$ cat config.mk
export PLATFORM = asap7
export DESIGN_NAME = mul_unit
export DESIGN_NICKNAME = d
export VERILOG_FILES = /design/src/rtl/rv32i_types.sv /design/src/rtl/wallace.sv /design/src/rtl/mul_unit.sv
export SDC_FILE = /design/constraint.sdc
export NUM_CORES = 2
export LEC_CHECK = 0
export BUFFER_PORTS_ARGS = -buffer_cell BUFx2_ASAP7_75t_R
export CORE_UTILIZATION = 28
export CORNER = TC
export DETAILED_ROUTE_END_ITERATION = 16
export GPL_TIMING_DRIVEN = 0
export PLACE_DENSITY = 0.53
export SYNTH_ARGS = -nofsm -noshare
export SYNTH_HDL_FRONTEND = slang
export SYNTH_SLANG_ARGS = --single-unit
$ cat constraint.sdc
# times in ps, capacitances in fF
create_clock -name clk -period 3260 [get_ports clk]
set_input_delay 163 -clock clk [delete_from_list [all_inputs] [get_ports clk]]
set_output_delay 163 -clock clk [all_outputs]
set_load 1 [all_outputs]
$ cat src/rtl/rv32i_types.sv
// Shared RV32 execute-stage types: multiply funct3 encodings and the multiply unit state.
package rv32i_types;

    localparam int unsigned XLEN = 32;

    typedef enum logic [2:0] {
        mul    = 3'b000,
        mulh   = 3'b001,
        mulhsu = 3'b010,
        mulhu  = 3'b011
    } m_funct3_t;

    typedef enum logic [1:0] {
        ST_IDLE = 2'd0,
        ST_CALC = 2'd1,
        ST_FIX  = 2'd2,
        ST_DONE = 2'd3
    } mul_state_t;

endpackage

$ cat src/rtl/wallace.sv
// Unsigned combinational Wallace-tree multiplier: 3:2 carry-save layers, one final carry-propagate add.
module wallace #(
    parameter int unsigned WIDTH = 32
) (
    input  logic [WIDTH-1:0]   i_a,
    input  logic [WIDTH-1:0]   i_b,
    output logic [2*WIDTH-1:0] o_p
);

    localparam int unsigned PW     = 2 * WIDTH;
    localparam int unsigned LEVELS = WIDTH;

    logic [PW-1:0] w_rows [WIDTH];
    logic [PW-1:0] w_nxt  [WIDTH];
    int            w_n;
    int            w_m;
    int            w_full;
    int            w_rem;

    always_comb begin
        w_n    = WIDTH;
        w_m    = 0;
        w_full = 0;
        w_rem  = 0;
        for (int i = 0; i < WIDTH; i++) begin
            w_rows[i] = i_b[i] ? (PW'(i_a) << i) : '0;
            w_nxt[i]  = '0;
        end
        // Each layer compresses every full group of three rows into a sum and a shifted carry row.
        for (int lvl = 0; lvl < LEVELS; lvl++) begin
            if (w_n > 2) begin
                for (int i = 0; i < WIDTH; i++) begin
                    w_nxt[i] = '0;
                end
                w_full = w_n / 3;
                w_rem  = w_n - 3 * w_full;
                w_m    = 0;
                for (int g = 0; g < WIDTH / 3; g++) begin
                    if (g < w_full) begin
                        w_nxt[w_m]     = w_rows[3*g] ^ w_rows[3*g+1] ^ w_rows[3*g+2];
                        w_nxt[w_m + 1] = ((w_rows[3*g] & w_rows[3*g+1]) |
                                          (w_rows[3*g] & w_rows[3*g+2]) |
                                          (w_rows[3*g+1] & w_rows[3*g+2])) << 1;
                        w_m = w_m + 2;
                    end
                end
                for (int k = 0; k < 2; k++) begin
                    if (k < w_rem) begin
                        w_nxt[w_m + k] = w_rows[3*w_full + k];
                    end
                end
                w_n = w_m + w_rem;
                for (int i = 0; i < WIDTH; i++) begin
                    w_rows[i] = w_nxt[i];
                end
            end
        end
        o_p = w_rows[0] + w_rows[1];
    end

endmodule

$ cat src/rtl/mul_unit.sv
// RV32M multi-cycle multiplier: magnitude conversion on accept, registered Wallace product,
// two's-complement sign fix over the full product, then half-select with a one-cycle done.
module mul_unit
    import rv32i_types::*;
#(
    parameter int unsigned WIDTH = 32
) (
    input  logic             clk,
    input  logic             rst,
    input  logic             start,
    input  logic [2:0]       funct3,
    input  logic [WIDTH-1:0] rs1,
    input  logic [WIDTH-1:0] rs2,
    input  logic             flush,
    output logic             busy,
    output logic             done,
    output logic [WIDTH-1:0] result
);

    localparam int unsigned PW = 2 * WIDTH;

    mul_state_t       r_state;
    mul_state_t       w_next;
    m_funct3_t        r_op;
    logic             r_neg;
    logic [WIDTH-1:0] r_mag_a;
    logic [WIDTH-1:0] r_mag_b;
    logic [PW-1:0]    r_prod;
    logic [WIDTH-1:0] r_result;

    m_funct3_t        w_op;
    logic             w_accept;
    logic             w_sa;
    logic             w_sb;
    logic             w_neg_a;
    logic             w_neg_b;
    logic [WIDTH-1:0] w_mag_a;
    logic [WIDTH-1:0] w_mag_b;
    logic [PW-1:0]    w_prod;
    logic [PW-1:0]    w_fixed;

    // Operand signedness and magnitudes for the request presented this cycle.
    always_comb begin
        w_op     = m_funct3_t'({1'b0, funct3[1:0]});
        w_accept = start & ~funct3[2] & ~flush &
                   ((r_state == ST_IDLE) | (r_state == ST_DONE));
        w_sa     = (w_op != mulhu);
        w_sb     = (w_op == mul) | (w_op == mulh);
        w_neg_a  = w_sa & rs1[WIDTH-1];
        w_neg_b  = w_sb & rs2[WIDTH-1];
        w_mag_a  = w_neg_a ? (~rs1 + WIDTH'(1)) : rs1;
        w_mag_b  = w_neg_b ? (~rs2 + WIDTH'(1)) : rs2;
        w_fixed  = r_neg ? (~r_prod + PW'(1)) : r_prod;
    end

    wallace #(.WIDTH(WIDTH)) u_wallace (
        .i_a (r_mag_a),
        .i_b (r_mag_b),
        .o_p (w_prod)
    );

    always_ff @(posedge clk or posedge rst) begin
        if (rst) begin
            r_state <= ST_IDLE;
        end else begin
            r_state <= w_next;
        end
    end

    // Next state and status outputs; flush overrides every transition.
    always_comb begin
        w_next = ST_IDLE;
        busy   = 1'b0;
        done   = 1'b0;
        case (r_state)
            ST_IDLE, ST_DONE: w_next = w_accept ? ST_CALC : ST_IDLE;
            ST_CALC:          w_next = ST_FIX;
            ST_FIX:           w_next = ST_DONE;
            default:          w_next = ST_IDLE;
        endcase
        if (flush) begin
            w_next = ST_IDLE;
        end
        busy = (r_state == ST_CALC) | (r_state == ST_FIX);
        done = (r_state == ST_DONE);
    end

    always_ff @(posedge clk or posedge rst) begin
        if (rst) begin
            r_op     <= mul;
            r_neg    <= 1'b0;
            r_mag_a  <= '0;
            r_mag_b  <= '0;
            r_prod   <= '0;
            r_result <= '0;
        end else begin
            if (w_accept) begin
                r_op    <= w_op;
                r_neg   <= w_neg_a ^ w_neg_b;
                r_mag_a <= w_mag_a;
                r_mag_b <= w_mag_b;
            end
            if (r_state == ST_CALC) begin
                r_prod <= w_prod;
            end
            // A flushed op never reaches DONE, so the previous result must survive.
            if ((r_state == ST_FIX) && !flush) begin
                r_result <= (r_op == mul) ? w_fixed[WIDTH-1:0] : w_fixed[PW-1:WIDTH];
            end
        end
    end

    assign result = r_result;

endmodule

==> results.py <==
metrics = {
    "floorplan": {
        "start_util_pct": 28.1,
        "coreArea_mm2": 0.00206,
        "fp-row-count": 168,
        "die_width_um": 47.5,
        "io_pins": 105,
        "dieHeight_um": 47.5,
        "die_area_mm2": 0.00225,
    },
    "sta": {
        "setup_ws_ps": 1867,
        "rsz0062_at_grt": "no",
        "hold_violations": 0,
        "min_period_ps": 1393,
        "slew_viol_final": 0,
        "worstMarginPinSlew_ps": 212,
        "setup_violations": 0,
        "post-route-period-util_pct": 42.7,
        "slew_headroom_pct": 33.7,
        "setup_tns_ps": 0,
        "max_freq_ghz": 0.718,
        "fin_skew_ps": 18.3,
        "whs_ps": 57.6,
    },
    "synthesis": {
        "syn_area_um2": 579,
        "synthFlopType": "DFFASRHQNx1",
        "synth_top_area_cell": "FAx1",
        "ys_top_cells_by_area": "FAx1, DFFASRHQNx1, OR2x2",
        "synth_warnings": 1,
        "async_flop_share_pct": 100,
        "ys_seq_area_share_pct": 10.8,
        "ys_ff_latch": 165,
        "syn_avg_cell_area_um2": 0.117,
        "yosysUniqueCellTypes": 38,
        "netlist_instances": 4934,
        "synth_top_area_share_pct": 31.4,
    },
    "final_layout": {
        "final_common_cell": "INVx1",
        "final_nets": 6187,
        "diodes": 0,
        "fillers": 9669,
        "postLayoutCellArea_um2": 617,
        "regArea_um2": 62.5,
        "multi_input_area_um2": 453,
        "final_cell_mix": "INVx1, FAx1, OR2x2",
        "drive_gt1_share_pct": 34.7,
        "area_delta_synth_final_pct": 6.64,
    },
    "placed_design": {
        "hpwl_mm": 16.0,
        "dpl-instance-area_um2": 607,
        "place.gp.congestion": 0.677,
        "dp_slack_ps": 1883,
        "port-buffer-count": 104,
    },
    "route": {
        "firstDrtPassIters": 5,
        "via_count": 42800,
        "drtIter0Drc": 1140,
        "drc": 0,
        "antenna_left": 0,
        "via_per_inst": 7.56,
        "post_drt_wl_per_cell_um": 3.26,
        "wirelength_mm": 18.4,
    },
    "worst_hold_path": {
        "min_to": "result[25]",
        "worstHoldStart": "result[25]",
        "holdPathStages": 1,
        "hp-class": "register to register",
    },
    "cts": {
        "cts_hold_buf": 0,
        "ctsHtreeMaxLevel": 4,
        "cts_tree": "done",
        "cts_sinks": 165,
        "cts.path.max_buffers": 2,
        "cts_inserted_buffers": 17,
        "path_clk_slew_ps": 14,
        "cts_root_buffer": "BUFx16f",
        "cts_setup_buffers": 0,
        "insertion_delay_ps": 83,
        "cts.repair.resized": 0,
    },
    "global_route": {
        "grt_pass1_vias": 39000,
        "globalRouteTotalUtil_pct": 9.82,
        "grt_max_degree": 50,
        "overflow": 0,
        "grt_pass1_wl_mm": 26.1,
    },
    "worst_setup_path": {
        "rr_startpoint": "r_mag_a[1]",
        "end_kind": "register",
        "worstSetupPathType": "register to register",
        "worst-path-max-fanout": 10,
        "r2r_slack_ps": 1867,
        "r2r_cells": 27,
        "required_ps": 3323,
        "arrival_ps": 1456,
        "critPathLaunchType": "register",
        "regToRegEndpoint": "r_prod[54]",
    },
    "status": {
        "status": "finished clean",
    },
    "run": {
        "maxCapViolCount": 0,
    },
}
-- critical path, cell delays in order, from the launching register on --
cell and delay, ps:
DFFASRHQNx1 54, BUFx2 49, BUFx2 67, BUFx2 62, BUFx2 64, OR2x2 37
FAx1 70, FAx1 52, FAx1 65, INVx1 20, FAx1 68, FAx1 57
INVx1 22, FAx1 149, FAx1 131, INVx1 33, AND3x1 36, OA21x2 27
AND2x2 22, AND2x2 21, AO32x1 27, NOR3x1 27, OR5x1 47, NAND2x1 32
AO211x2 42, AO21x1 20, XNOR2x2 36, AO21x1 20
-- Yosys cell counts, types with 4 or more instances --
master and count:
NAND3x1 5, AOI21x1 53, MAJx2 64, AND4x1 28
AO21x1 154, AO22x1 10, AO31x2 4, AOI211x1 4
OA211x2 32, AO32x1 14, NAND2x1 190, OA21x2 167
OR4x1 27, OR5x1 8, NOR2x1 537, OR2x2 627
BUFx2 302, INVx1 948, AND3x1 70, OAI21x1 33
AO211x2 4, XNOR2x2 214, DFFASRHQNx1 165, FAx1 892
OR3x1 86, NOR3x1 7, AND5x1 11, AND2x2 109
XOR2x2 152, AO221x1 7
-- metrics by stage --
stage | util (%) | instances
global route | 30.0 | 5658
global placement | 29.4 | 5623
CTS | 30.0 | 5658
finish | 30.0 | 5658
detailed placement | 29.5 | 5626
floorplan | - | 5098
-- registers in the layout, summed over array words and instances (netlist names) --
| signal | flops |
|---|---|
| r_mag_a | 32 |
| r_mag_b | 32 |
| r_neg | 1 |
| r_op | 2 |
| r_prod | 64 |
| r_state | 2 |
| result | 32 |
-- worst max-delay path by stage --
| stage | endpoint | start |
|---|---|---|
| finish | r_prod[54] | r_mag_a[1] |
| global route | r_prod[54] | r_mag_a[1] |
| CTS | r_prod[54] | r_mag_a[1] |
| detailed placement | r_prod[54] | r_mag_a[1] |
| global placement | r_prod[54] | r_mag_a[1] |
| floorplan | r_prod[54] | r_mag_a[1] |
-- cell families (layout without fill, tap and decap cells) --
| kind of cell | Yosys count | count (layout) | synth area share, % |
|---|---|---|---|
| and+or+nand+nor | 1705 | 1705 | 26.1 |
| buffers and inverters | 1250 | 1389 | 11.0 |
| adders and majority gates | 956 | 956 | 32.9 |
| AOI/OAI and AO/OA | 490 | 490 | 9.02 |
| xor gates and xnor gates | 367 | 367 | 10.2 |
| DFF | 165 | 165 | 10.8 |
| other | 1 | 165 | 0.00755 |
-- routing by layer --
metal / share of wire [%] / GRT usage (%) / vias up / wire [µm]
M1: - / - / 13200 / -
M2: 34 / 22.4 / 25400 / 6250
M3: 45 / 18.2 / 3786 / 8290
M4: 18 / 6.16 / 304 / 3390
M5: 2.2 / 1.46 / 35 / 414
M6: 0.50 / 0.365 / 0 / 93
M7: 0 / 0 / - / 0
-- final cells by class --
cell class | instances | share of cell area (%)
clock inverter | 11 | 0.333
sequential | 165 | 10.1
buffer | 302 | 3.57
clock buffer | 21 | 1.30
multi-input combinational | 3518 | 73.4
tap | 421 | 1.99
inverter | 948 | 6.72
tie | 165 | 1.17
timing repair buffer | 107 | 1.44
Power is left out: the tool's default activity adds up to more than one toggle a clock period on the data nets, which glitch-free logic cannot reach.
